$ cat src/rtl/vr_to_burst.sv
// ============================================================================
// Module      : vr_to_burst
// Description : Buffers a valid/ready sample stream and re-emits it as
//               fixed-length bursts of BURST_LEN beats with a last marker.
// Revision    : 1.0 - initial release
// ============================================================================
`default_nettype none

module vr_to_burst #(
    parameter int WIDTH     = 16,
    parameter int BURST_LEN = 8,
    parameter int DEPTH     = 16
) (
    input  logic                     clk,
    input  logic                     rst,
    input  logic [WIDTH-1:0]         s_data,
    input  logic                     s_valid,
    output logic                     s_ready,
    output logic [WIDTH-1:0]         m_bdata,
    output logic                     m_bvalid,
    input  logic                     m_bready,
    output logic                     m_blast,
    output logic [$clog2(DEPTH):0]   level
);

    localparam int AW = $clog2(DEPTH);
    localparam int LW = AW + 1;
    localparam int CW = $clog2(BURST_LEN);

    localparam logic [LW-1:0] C_DEPTH     = LW'(DEPTH);
    localparam logic [LW-1:0] C_BURST_LEN = LW'(BURST_LEN);
    localparam logic [CW-1:0] C_LAST_BEAT = CW'(BURST_LEN - 1);

    typedef enum logic [0:0] {
        IDLE  = 1'b0,
        BURST = 1'b1
    } state_t;

    state_t           state_q, state_d;
    logic [LW-1:0]    level_q, level_d;
    logic [AW-1:0]    wr_ptr_q, wr_ptr_d;
    logic [AW-1:0]    rd_ptr_q, rd_ptr_d;
    logic [CW-1:0]    beat_q, beat_d;
    logic [WIDTH-1:0] mem_q [DEPTH];

    logic w_wr;
    logic w_rd;

    // Every output is decoded from registered state only, so no input
    // (in particular m_bready) reaches an output combinationally.
    assign s_ready  = (level_q != C_DEPTH);
    assign m_bvalid = (state_q == BURST);
    assign m_blast  = (state_q == BURST) && (beat_q == C_LAST_BEAT);
    assign m_bdata  = mem_q[rd_ptr_q];
    assign level    = level_q;

    assign w_wr = s_valid && s_ready;
    assign w_rd = m_bvalid && m_bready;

    always_comb begin
        level_d  = level_q;
        wr_ptr_d = wr_ptr_q;
        rd_ptr_d = rd_ptr_q;
        state_d  = state_q;
        beat_d   = beat_q;

        case ({w_wr, w_rd})
            2'b10:   level_d = level_q + 1'b1;
            2'b01:   level_d = level_q - 1'b1;
            default: level_d = level_q;
        endcase

        if (w_wr) begin
            wr_ptr_d = wr_ptr_q + 1'b1;
        end
        if (w_rd) begin
            rd_ptr_d = rd_ptr_q + 1'b1;
        end

        case (state_q)
            IDLE: begin
                if (level_q >= C_BURST_LEN) begin
                    state_d = BURST;
                    beat_d  = '0;
                end
            end
            BURST: begin
                if (w_rd) begin
                    if (m_blast) begin
                        // Chain straight into the next burst when enough
                        // samples remain, counting a same-cycle write.
                        beat_d = '0;
                        if (level_d < C_BURST_LEN) begin
                            state_d = IDLE;
                        end
                    end else begin
                        beat_d = beat_q + 1'b1;
                    end
                end
            end
            default: begin
                state_d = IDLE;
                beat_d  = '0;
            end
        endcase
    end

    always_ff @(posedge clk) begin
        if (rst) begin
            state_q  <= IDLE;
            level_q  <= '0;
            wr_ptr_q <= '0;
            rd_ptr_q <= '0;
            beat_q   <= '0;
        end else begin
            state_q  <= state_d;
            level_q  <= level_d;
            wr_ptr_q <= wr_ptr_d;
            rd_ptr_q <= rd_ptr_d;
            beat_q   <= beat_d;
        end
    end

    // Storage carries no reset; contents are only observed when valid.
    always_ff @(posedge clk) begin
        if (w_wr) begin
            mem_q[wr_ptr_q] <= s_data;
        end
    end

endmodule

`default_nettype wire

$ cat config.mk
export PLATFORM = ihp-sg13g2
export DESIGN_NAME = vr_to_burst
export DESIGN_NICKNAME = d
export VERILOG_FILES = /design/src/rtl/vr_to_burst.sv
export SDC_FILE = /design/constraint.sdc
export NUM_CORES = 1
export LEC_CHECK = 0
export BUFFER_PORTS_ARGS = -buffer_cell sg13g2_buf_1
export CORE_MARGIN = 20
export CORE_UTILIZATION = 40
export CTS_CLUSTER_SIZE = 6
export DETAILED_ROUTE_END_ITERATION = 7
export MAX_ROUTING_LAYER = Metal4
export PLACE_DENSITY_LB_ADDON = 0.25
export REMOVE_ABC_BUFFERS = 1
export SYNTH_ARGS = -nofsm -noshare
export SYNTH_HDL_FRONTEND = slang
export SYNTH_SLANG_ARGS = --single-unit
$ cat constraint.sdc
create_clock -name clk -period 1.29 [get_ports clk]
set_input_delay 0.258 -clock clk [delete_from_list [all_inputs] [get_ports clk]]
set_output_delay 0.258 -clock clk [all_outputs]
set_load 0.1 [all_outputs]
After elaboration in Yosys (flattened, before gate mapping)
Memories as Yosys holds them, arrays and structs flattened. A register that Yosys moved wholly into a read port is not among the register bits. Index checks and enable logic that the tools add are counted.

Bits in registers: 17. Input port bits: 20. Memory bits (writable): 256. Memories kept: 1. Output and inout bits: 24. Word-level logic and storage cells: 38.

Memories: mem_q (depth 16, bits a word 16, read ports 1, clocked after Yosys merged registers in 1, write ports 1, line 44) `logic [WIDTH-1:0] mem_q [DEPTH];`.

Bitwise operators: 1. Eq/ne operators: 6. Magnitude comparators: 2. Reduce and logical (&&, ||, !) cells: 4. Muxes and demuxes: 14. $add $sub $neg: 5.

Operators with widths (count): $pmux W5 S2 (1); $mux W3 (3); $add A4 B1 Y4 const B (2); $mux W4 (2); $mux W1 (6); $pmux W3 S2 (1); $add A5 B1 Y5 const B (1); $ge A5 B4 Y1 const B (1); $lt A5 B4 Y1 const B (1); $ne A5 B5 Y1 const B (1); $sub A5 B1 Y5 const B (1); $add A3 B1 Y3 const B (1); $eq A3 B3 Y1 const B (1); $logic_and A1 B1 Y1 (3); $eq A2 B1 Y1 const B (1); $eq A2 B2 Y1 const B (1); $ne A2 B1 Y1 const B (1); $ne A2 B2 Y1 const B (1); $pmux W1 S2 (1); $reduce_and A2 Y1 (1); $not A1 Y1 (1).

Longest topological paths before layout
Gate-level depths: netlist of the first run.

Word-level depth: 9. Mapped depth: 9. Depth with buffers taken out: 5.

Least setup slack after synthesis of the first run
OpenSTA, ideal clock, no wires.

Path type: register to output. Start: register (tool-made name). End: output port m_bdata[11]. Cell stages (with the launch flop): 6. Data arrival time: 1.361 ns. Slack: -0.329 ns. Data required time: 1.032 ns. Buffers on the path: 2. Cell sequence: dfrbpq_1 > buf_2 > buf_2 > mux4_1 > a22oi_1 > nand2_1.

RTL lines: end, declared (line 19) `output logic [WIDTH-1:0] m_bdata,`.

==> results.md, run 1 <==
* initial antenna violation count: 0
* critical path data arrival time: 1.33 ns
* register clock-pin slew on the reported worst setup and hold paths: 0.02 ns
* nature of the critical path endpoint: output port
* Post-CTS Hold Fix Bufs: 0
* number of distinct library cell variants in the gate-level netlist after synthesis: 33
* skew final: 0.007142 ns
* first-pass GRT wire length: 62010 microns
* worst slack after detailed placement: -0.2180 ns
* total via count after detailed routing: 7389
* post-synthesis to final-layout area growth: 27.59%
* highest cell delay on the worst timing path: 0.21 ns
* Slowest cell on crit path: sg13g2_dfrbpq_2
* count of nets left with antenna violations after detail routing: 0
* violated checks: negative setup slack
* Syn Area/Cell: 27.47 sq um
* number of buffers created by CTS: 56
* tapcell count: 0
* die span in y: 282.9 microns
* insertion delay of the later-clocked pin in the worst-skew pair: 0.32 ns
* vias in the first global route: 8501
* leak pwr: 1974 nW
* Power per Cell Area: 781.6 mW/mm^2
* timing-limited maximum frequency: 0.6315 GHz
* root buffer selected by CTS: sg13g2_buf_8
* cell type with the largest total area after synthesis: sg13g2_dfrbpq_1
* count of input and output buffers: 43
* GR Util All Layers: 0.09306
* worst hold-check slack: 0.1646 ns
* vias per inst: 5.679
* kind of start point of the critical path: flip-flop
* setup repair after global routing missed its margin: yes
* DP Area: 0.02683 sq mm
* share of the synthesized area in the top cell type: 0.5752
* relative slew slack: 0.8873
* number of instances in the synthesized netlist: 859
* pin count of the biggest net entering global routing: 9
* total overflow reported by the global router: 0
* Horiz. Die Dim: 282.9 microns
* full die area: 0.08002 sq mm
* drt first-iter violations: 304
* clock tree from TritonCTS: built
* crit-path max FO: 8
* number of levels the H-tree was split into: 3
* total length of routed wires: 40940 microns
* pins over their fanout limit: 0
* n_diodes: 0
* CTS sink count: 277
* Cell Chain, Critical Path: buf_8, buf_16, buf_16, mux4_1, a22oi_1, nand2_2, buf_8
* data required time at the worst endpoint: 1.03 ns
* synth warn: 1
* run status: complete, but fails checks
* starting utilization of the core area: 0.4087
* slew at the pin with the worst max-slew slack: 0.2826 ns
* number of I/O pins: 44
* net count reported at finish: 1320
* minimum setup slack in the final design: -0.2935 ns
* post-detailed-route DRC marker count: 0
* Post-Route Setup TNS: -4.248 ns
* placed wire-length estimate: 29450 microns
* Mapped Area: 0.02359 sq mm
* minimum clock period after layout: 1.583 ns
* Max rail drop VDD: 0.01445 V
* start-to-end type of the worst setup path: flip-flop to output port
* fin area: 0.03010 sq mm
* total power: 23.53 mW
* routability congestion estimate: 0.5925
* Hold Violations, Final: 0
* number of max-cap violations: 0
* fraction of layout instances using a drive strength above 1: 0.1829
* area inside the core boundary: 0.05773 sq mm
* average routed wire per standard cell: 31.47 microns
* crit share post-route: 1.228
* fill cell instance count of the final layout: 3004
* count of state elements after synthesis: 277
* Setup Viol. Count Final: 20
* Worst Hold Class: primary input to flip-flop
* maximum buffer depth of the clock tree: 3
* number of pins with negative max-slew slack in the final report: 0
* leading post-synthesis cells by cell area: sg13g2_dfrbpq_1 58%, sg13g2_mux2_1 19%, sg13g2_mux4_1 10%
* number of core rows: 63
* 1st-pass router iterations: 4
* post-synthesis sequential area ratio: 0.5752
cells in the mapped netlist:
| library cell | n |
|---|---|
| sg13g2_a21oi_1 | 7 |
| sg13g2_a21oi_2 | 1 |
| sg13g2_a22oi_1 | 33 |
| sg13g2_and2_1 | 3 |
| sg13g2_and3_1 | 1 |
| sg13g2_and4_1 | 1 |
| sg13g2_buf_1 | 42 |
| sg13g2_buf_16 | 3 |
| sg13g2_buf_2 | 23 |
| sg13g2_buf_4 | 4 |
| sg13g2_buf_8 | 27 |
| sg13g2_dfrbpq_1 | 277 |
| sg13g2_inv_1 | 5 |
| sg13g2_mux2_1 | 242 |
| sg13g2_mux2_2 | 15 |
| sg13g2_mux4_1 | 64 |
| sg13g2_nand2_1 | 24 |
| sg13g2_nand2b_1 | 4 |
| sg13g2_nand3_1 | 4 |
| sg13g2_nand3b_1 | 2 |
| sg13g2_nand4_1 | 4 |
| sg13g2_nor2_1 | 32 |
| sg13g2_nor2b_1 | 3 |
| sg13g2_nor2b_2 | 1 |
| sg13g2_nor3_1 | 6 |
| sg13g2_nor3_2 | 4 |
| sg13g2_nor4_1 | 2 |
| sg13g2_o21ai_1 | 4 |
| sg13g2_or2_1 | 5 |
| sg13g2_or3_1 | 2 |
| sg13g2_tiehi | 1 |
| sg13g2_xnor2_1 | 5 |
| sg13g2_xor2_1 | 8 |
layer usage:
metal | global-route usage | vias up | routed length, microns
Metal1 | - | 4023 | -
Metal5 | - | - | 0
Metal2 | 0.1534 | 3323 | 21060
Metal3 | 0.1188 | 43 | 19520
Metal4 | 0.00005359 | 0 | 359
worst max-delay path, delay by kind of cell (launching register included):
family          cells  cell delay (ns)
simple gates        1             0.08
buf+inv             4             0.39
compound gates      1             0.11
mux                 1             0.21
flops               1             0.21
path summary, 6_finish.rpt:
path / end / slack (ns) / from / cells after the start
setup / recovery: m_bdata[6] / -0.29 / flip-flop / 7
hold / removal: mem_q[10][5] / 0.16 / s_data[5] / 2
setup reg to reg: mem_q[2][14] / 0 / level[4] / 8
hold reg to reg: mem_q[1][7] / 0.31 / mem_q[1][7] / 1
cells by family (layout without fill, tap and decap cells):
| family | count (synthesis) | count (layout) | synth area share |
|---|---|---|---|
| mux | 321 | 321 | 0.3022 |
| flops | 277 | 277 | 0.5752 |
| buf+inv | 104 | 270 | 0.05814 |
| simple gates | 98 | 98 | 0.03622 |
| compound gates | 45 | 45 | 0.02002 |
| xor+xnor | 13 | 13 | 0.007998 |
| other cells | 1 | 277 | 0.0003076 |
final cells by class:
class | count | area, sq um | area share
Tie cell | 277 | 2010 | 0.06678
Timing Repair Buffer | 206 | 3346 | 0.1111
Multi-Input combinational cell | 477 | 8740 | 0.2903
Sequential cell | 277 | 13580 | 0.4509
Inverter | 5 | 27.22 | 0.0009041
Clock inverter | 2 | 16.33 | 0.0005424
Clock buffer | 57 | 2390 | 0.07938
registers in the layout, summed over array words and instances (netlist names), named ones only:
name      cells
mem_q       256
level         5
rd_ptr_q      4
wr_ptr_q      4
beat_q        3
m_bvalid      1
through the flow:
step / utilization / cells
after floorplan: - / 1036
after global placement: 0.4647 / 1230
after detailed placement: 0.4647 / 1230
after CTS: 0.5123 / 1295
after global routing: 0.5215 / 1301
final: 0.5215 / 1301
timing repair:
action	CTS	global route
pin swaps	28	18
resized for setup	37	57
setup endpoints to repair	111	189
setup buffers	6	7
placed cells by master (no fill, tap or decap):
master / count
sg13g2_a21oi_1: 7
sg13g2_dfrbpq_1: 274
sg13g2_nor2_2: 8
sg13g2_tiehi: 277
sg13g2_dfrbpq_2: 3
sg13g2_nand2_2: 17
sg13g2_nor3_1: 6
sg13g2_or3_1: 2
sg13g2_buf_16: 65
sg13g2_nand2_1: 7
sg13g2_nor4_1: 2
sg13g2_a22oi_1: 33
sg13g2_nand2b_1: 4
sg13g2_nor2_1: 24
sg13g2_nor2b_2: 1
sg13g2_a21oi_2: 1
sg13g2_nor3_2: 4
sg13g2_buf_8: 73
sg13g2_inv_4: 1
sg13g2_or2_2: 2
sg13g2_nand3_1: 4
sg13g2_inv_1: 6
sg13g2_xor2_1: 8
sg13g2_and4_1: 1
sg13g2_and3_1: 1
sg13g2_mux2_1: 242
sg13g2_and2_1: 3
sg13g2_xnor2_1: 5
sg13g2_or2_1: 3
sg13g2_buf_2: 35
sg13g2_mux4_1: 64
sg13g2_mux2_2: 15
sg13g2_buf_4: 13
sg13g2_o21ai_1: 4
sg13g2_nor2b_1: 3
sg13g2_buf_1: 77
sg13g2_nand4_1: 4
sg13g2_nand3b_1: 2
where the power goes:
part / internal [mW] / switching, mW / total (mW)
combinational: 0.982 / 0.927 / 1.91
clock: 5.89 / 2.75 / 8.64
sequential: 12.7 / 0.270 / 13.0
No activity file was read; power rests on OpenSTA's default activity.
==> inputs of run 2 (changes only) <==
--- a/config.mk
+++ b/config.mk
@@ -12,6 +12,7 @@
 export DETAILED_ROUTE_END_ITERATION = 7
 export MAX_ROUTING_LAYER = Metal4
 export PLACE_DENSITY_LB_ADDON = 0.25
+export RECOVER_POWER = 25
 export REMOVE_ABC_BUFFERS = 1
 export SYNTH_ARGS = -nofsm -noshare
 export SYNTH_HDL_FRONTEND = slang
==> results.md, run 2 (synthesized netlist as in run 1, its figures left out) <==
* run status: complete, but fails checks
* violated checks: negative setup slack
* Worst Hold Class: primary input to flip-flop
* insertion delay of the later-clocked pin in the worst-skew pair: 0.32 ns
* data required time at the worst endpoint: 1.03 ns
* minimum setup slack in the final design: -0.2948 ns
* total length of routed wires: 40990 microns
* count of nets left with antenna violations after detail routing: 0
* number of levels the H-tree was split into: 3
* count of input and output buffers: 43
* root buffer selected by CTS: sg13g2_buf_8
* die span in y: 282.9 microns
* area inside the core boundary: 0.05773 sq mm
* hold path depth: 2
* total via count after detailed routing: 7430
* number of flip-flops in the largest register: 256
* slew at the pin with the worst max-slew slack: 0.2854 ns
* number of I/O pins: 44
* number of pins with negative max-slew slack in the final report: 0
* pins over their fanout limit: 0
* Post-CTS Hold Fix Bufs: 0
* fin area: 0.03009 sq mm
* Max rail drop VDD: 0.01442 V
* number of core rows: 63
* crit share post-route: 1.228
* Power per Cell Area: 782.0 mW/mm^2
* DP Area: 0.02683 sq mm
* maximum buffer depth of the clock tree: 3
* combined buffer and inverter count along the critical path: 4
* pin count of the biggest net entering global routing: 9
* post-detailed-route DRC marker count: 0
* GR Util All Layers: 0.09306
* top library cells by usage in the layout, fill and taps aside: 277 x sg13g2_tiehi, 275 x sg13g2_dfrbpq_1, 242 x sg13g2_mux2_1, 78 x sg13g2_buf_1, 73 x sg13g2_buf_8
* most common cell after layout, fill and taps aside: sg13g2_tiehi
* setup repair after global routing missed its margin: yes
* clock tree from TritonCTS: built
* start-to-end type of the worst setup path: flip-flop to output port
* 1st-pass router iterations: 4
* Post-Route Setup TNS: -17.94 ns
* critical path data arrival time: 1.33 ns
* CTS sink count: 277
* post-synthesis to final-layout area growth: 27.54%
* first-pass GRT wire length: 62010 microns
* Slowest cell on crit path: sg13g2_dfrbpq_2
* R2R depth: 8
* register clock-pin slew on the reported worst setup and hold paths: 0.02 ns
* routability congestion estimate: 0.5925
* starting utilization of the core area: 0.4087
* minimum clock period after layout: 1.585 ns
* initial antenna violation count: 0
* fraction of layout instances using a drive strength above 1: 0.1799
* cell class contributing the biggest share of worst-path delay: buffers and inverters
* net count reported at finish: 1320
* Cell Chain, Critical Path: buf_8, buf_16, buf_16, mux4_1, a22oi_1, nand2_2, buf_8
* number of buffers created by CTS: 56
* vias per inst: 5.711
* depth of the critical timing path with buffers and inverters included: 7
* total overflow reported by the global router: 0
* n_diodes: 0
* timing-limited maximum frequency: 0.6310 GHz
* leak pwr: 1975 nW
* fill cell instance count of the final layout: 3004
* placed wire-length estimate: 29450 microns
* Setup Viol. Count Final: 261
* multi-input gate area in the final layout: 0.008731 sq mm
* number of max-cap violations: 0
* crit-path max FO: 8
* skew final: 0.007596 ns
* drt first-iter violations: 275
* kind of start point of the critical path: flip-flop
* vias in the first global route: 8501
* highest cell delay on the worst timing path: 0.21 ns
* relative slew slack: 0.8862
* Hold Violations, Final: 0
* full die area: 0.08002 sq mm
* tapcell count: 0
* nature of the critical path endpoint: output port
* number of cells in the design after placement: 1230
* Horiz. Die Dim: 282.9 microns
* largest register by flop count: mem_q
* Cell Count, Final, Fillers Out: 1301
* total area of sequential cells: 0.01357 sq mm
* average routed wire per standard cell: 31.50 microns
run 2: cell types whose count changed in the layout (fill, tap and decap cells not counted):
cell and delta:
sg13g2_dfrbpq_2 -1, sg13g2_nor2b_2 -1, sg13g2_buf_2 -1, sg13g2_a21oi_2 -1, sg13g2_a21oi_1 +1, sg13g2_dfrbpq_1 +1, sg13g2_buf_1 +1, sg13g2_nor2b_1 +1
run 2: path summary, 6_finish.rpt:
check               from      endpoint  slack (ns)
max            flip-flop    m_bdata[6]       -0.29
min            s_data[5]  mem_q[10][5]        0.17
max reg2reg     level[4]  mem_q[2][14]       -0.13
min reg2reg  mem_q[1][7]   mem_q[1][7]        0.31
run 2: power by group:
part,switching (mW),internal [mW],total [mW]
clock,2.76,5.89,8.65
sequential,0.270,12.7,13.0
combinational,0.927,0.982,1.91
total,3.95,19.6,23.5
run 2: routing by layer:
metal   wire [microns]  part of all wire   GRT usage  up-vias
Metal4             253            0.0062  0.00005359        0
Metal3           19560              0.48      0.1188       51
Metal5               0                 0           -        -
Metal1               -                 -           -     4024
Metal2           21170              0.52      0.1534     3355
run 2: cell type report:
cell class / count / area share
Timing Repair Buffer: 206 / 0.1111
Multi-Input combinational cell: 477 / 0.2901
Tie cell: 277 / 0.06681
Sequential cell: 277 / 0.4511
Clock inverter: 2 / 0.0005427
Clock buffer: 57 / 0.07941
Inverter: 5 / 0.0009044
run 2: stage by stage:
stage                     hold WS, ns    util  power (mW)  setup WS, ns
final                          0.1651  0.5213       23.53       -0.2948
after global routing           0.1386  0.5213       24.13       -0.3905
after CTS                      0.1413  0.5123       23.62       -0.3315
after detailed placement       0.3096  0.4647       14.93       -0.2180
after global placement         0.3081  0.4647       14.91       -0.2104
after floorplan                0.2987       -       14.28        -1.774
run 2: timing repair:
item	in CTS	in global routing
resized for setup	37	57
pin swaps	28	18
setup buffers	6	7
setup endpoints to repair	111	189
==> inputs of run 3 (changes only) <==
--- a/config.mk
+++ b/config.mk
@@ -10,7 +10,6 @@
 export CORE_UTILIZATION = 40
 export CTS_CLUSTER_SIZE = 6
 export DETAILED_ROUTE_END_ITERATION = 7
-export MAX_ROUTING_LAYER = Metal4
 export PLACE_DENSITY_LB_ADDON = 0.25
 export RECOVER_POWER = 25
 export REMOVE_ABC_BUFFERS = 1
==> results.md, run 3 (synthesized netlist as in run 1, its figures left out) <==
* detailed-routed wire length on Metal4: 216 microns
* setup repair after global routing missed its margin: yes
* drt first-iter violations: 308
* register-to-register setup slack: -0.09 ns
* number of core rows: 63
* placed wire-length estimate: 29450 microns
* total power: 23.53 mW
* vias in the first global route: 8471
* Setup Viol. Count Final: 228
* number of levels the H-tree was split into: 3
* wire length the detailed router placed on Metal2: 21190 microns
* post-synthesis to final-layout area growth: 27.42%
* Cell Count, Final, Fillers Out: 1304
* Max rail drop VDD: 0.01442 V
* initial antenna violation count: 0
* average routed wire per standard cell: 31.42 microns
* number of pins with negative max-slew slack in the final report: 0
* sw frac: 0.1680
* full die area: 0.08002 sq mm
* Post-CTS Hold Fix Bufs: 0
* terminus of the critical flop-to-flop path: mem_q[10][3]
* insertion delay of the later-clocked pin in the worst-skew pair: 0.32 ns
* number of cells in the design after placement: 1230
* Power per Cell Area: 782.5 mW/mm^2
* DP Area: 0.02683 sq mm
* P_sw: 3.952 mW
* first-pass GRT wire length: 61800 microns
* number of I/O pins: 44
* count of nets left with antenna violations after detail routing: 0
* n_diodes: 0
* critical path data arrival time: 1.33 ns
* kind of start point of the critical path: flip-flop
* Worst Hold Endpoint: mem_q[10][5]
* R2R depth: 8
* nature of the critical path endpoint: output port
* worst hold-check slack: 0.1632 ns
* number of buffers created by CTS: 56
* number of max-cap violations: 0
* number of flip-flops in the largest register: 256
* relative slew slack: 0.8839
* data required time at the worst endpoint: 1.03 ns
* pin count of the biggest net entering global routing: 9
* total overflow reported by the global router: 0
* clock network fraction of design power: 0.367
* timing-limited maximum frequency: 0.6280 GHz
* 1st-pass router iterations: 4
* logic gate share of total power: 0.081
* run status: complete, but fails checks
* Worst Hold Class: primary input to flip-flop
* root buffer selected by CTS: sg13g2_buf_8
* crit-path max FO: 5
* Hold Violations, Final: 0
* routability congestion estimate: 0.4819
* register clock-pin slew on the reported worst setup and hold paths: 0.02 ns
* top library cells by usage in the layout, fill and taps aside: 277 x sg13g2_tiehi, 275 x sg13g2_dfrbpq_1, 242 x sg13g2_mux2_1, 80 x sg13g2_buf_1, 72 x sg13g2_buf_8
* start-to-end type of the worst setup path: flip-flop to output port
* Reg2Reg Launch Point: level[4]
* area inside the core boundary: 0.05773 sq mm
* crit share post-route: 1.234
* pins over their fanout limit: 0
* violated checks: negative setup slack
* total via count after detailed routing: 7421
* maximum buffer depth of the clock tree: 3
* minimum setup slack in the final design: -0.3024 ns
* fraction of layout instances using a drive strength above 1: 0.1802
* leak pwr: 1973 nW
* hold path depth: 2
* net count reported at finish: 1323
* clock tree from TritonCTS: built
* GR Util All Layers: 0.06723
* startpoint of the lowest-slack hold path: s_data[5]
* design internal power: 19.57 mW
* count of input and output buffers: 43
* proportion of power drawn by flip-flops and latches: 0.552
* die span in y: 282.9 microns
* fin area: 0.03006 sq mm
* Post-Route Setup TNS: -11.78 ns
* total Metal3 wirelength after detailed routing: 19560 microns
* skew final: 0.008227 ns
* tapcell count: 0
* largest register by flop count: mem_q
* vias per inst: 5.691
* slew at the pin with the worst max-slew slack: 0.2912 ns
* CTS sink count: 277
* total length of routed wires: 40970 microns
* final core occ: 0.5208
* most common cell after layout, fill and taps aside: sg13g2_tiehi
* Horiz. Die Dim: 282.9 microns
* post-detailed-route DRC marker count: 0
* worst slack after detailed placement: -0.2180 ns
* minimum clock period after layout: 1.592 ns
* starting utilization of the core area: 0.4087
==> run 3: cell count changes in the layout (fill, tap and decap cells not counted), sizes merged <==
| cell | delta |
|---|---|
| buf | +3 |
==> run 3: cell type report <==
class                           instances  area, sq um
Clock buffer                           57         2390
Clock inverter                          2        16.33
Fill cell                            3015        27660
Inverter                                5        27.22
Multi-Input combinational cell        477         8731
Sequential cell                       277        13570
Tie cell                              277         2010
Timing Repair Buffer                  209         3317
==> run 3: critical path, cell delays in order, from the launching register on <==
cell	delay, ns
sg13g2_dfrbpq_2	0.21
sg13g2_buf_8	0.11
sg13g2_buf_16	0.08
sg13g2_mux4_1	0.21
sg13g2_a22oi_1	0.18
sg13g2_nand2_2	0.09
sg13g2_buf_8	0.12
==> run 3: how the worst max path moves through the flow <==
stage,start,endpoint,cells past startpoint
3_3_place_gp,s_valid,mem_q[7][13],9
4_1_cts,flip-flop,m_bdata[0],6
5_1_grt,flip-flop,m_bdata[9],6
2_1_floorplan,flip-flop,m_bdata[0],3
6_report,flip-flop,m_bdata[6],6
3_5_place_dp,s_valid,mem_q[4][3],7
==> run 3: per-layer routing <==
metal   track usage  vias to the layer above  part of all wire
Metal5            0                        -                 0
Metal4            0                        0            0.0053
Metal2       0.1528                     3340              0.52
Metal3       0.1191                       46              0.48
Metal1            -                     4035                 -
==> run 3: power by group through the flow <==
stage               Combinational, mW  Clock, mW  Sequential [mW]
CTS                              1.90       8.75             13.0
global route                     2.05       9.03             13.0
floorplan                        1.30          0             13.0
detailed placement               1.87          0             13.1
global placement                 1.85          0             13.1
finish                           1.91       8.64             13.0
==> run 3: repair_timing <==
action,4_1_cts,5_1_grt
resized for setup,37,54
setup buffers,6,10
setup endpoints to repair,111,195
pin swaps,28,16
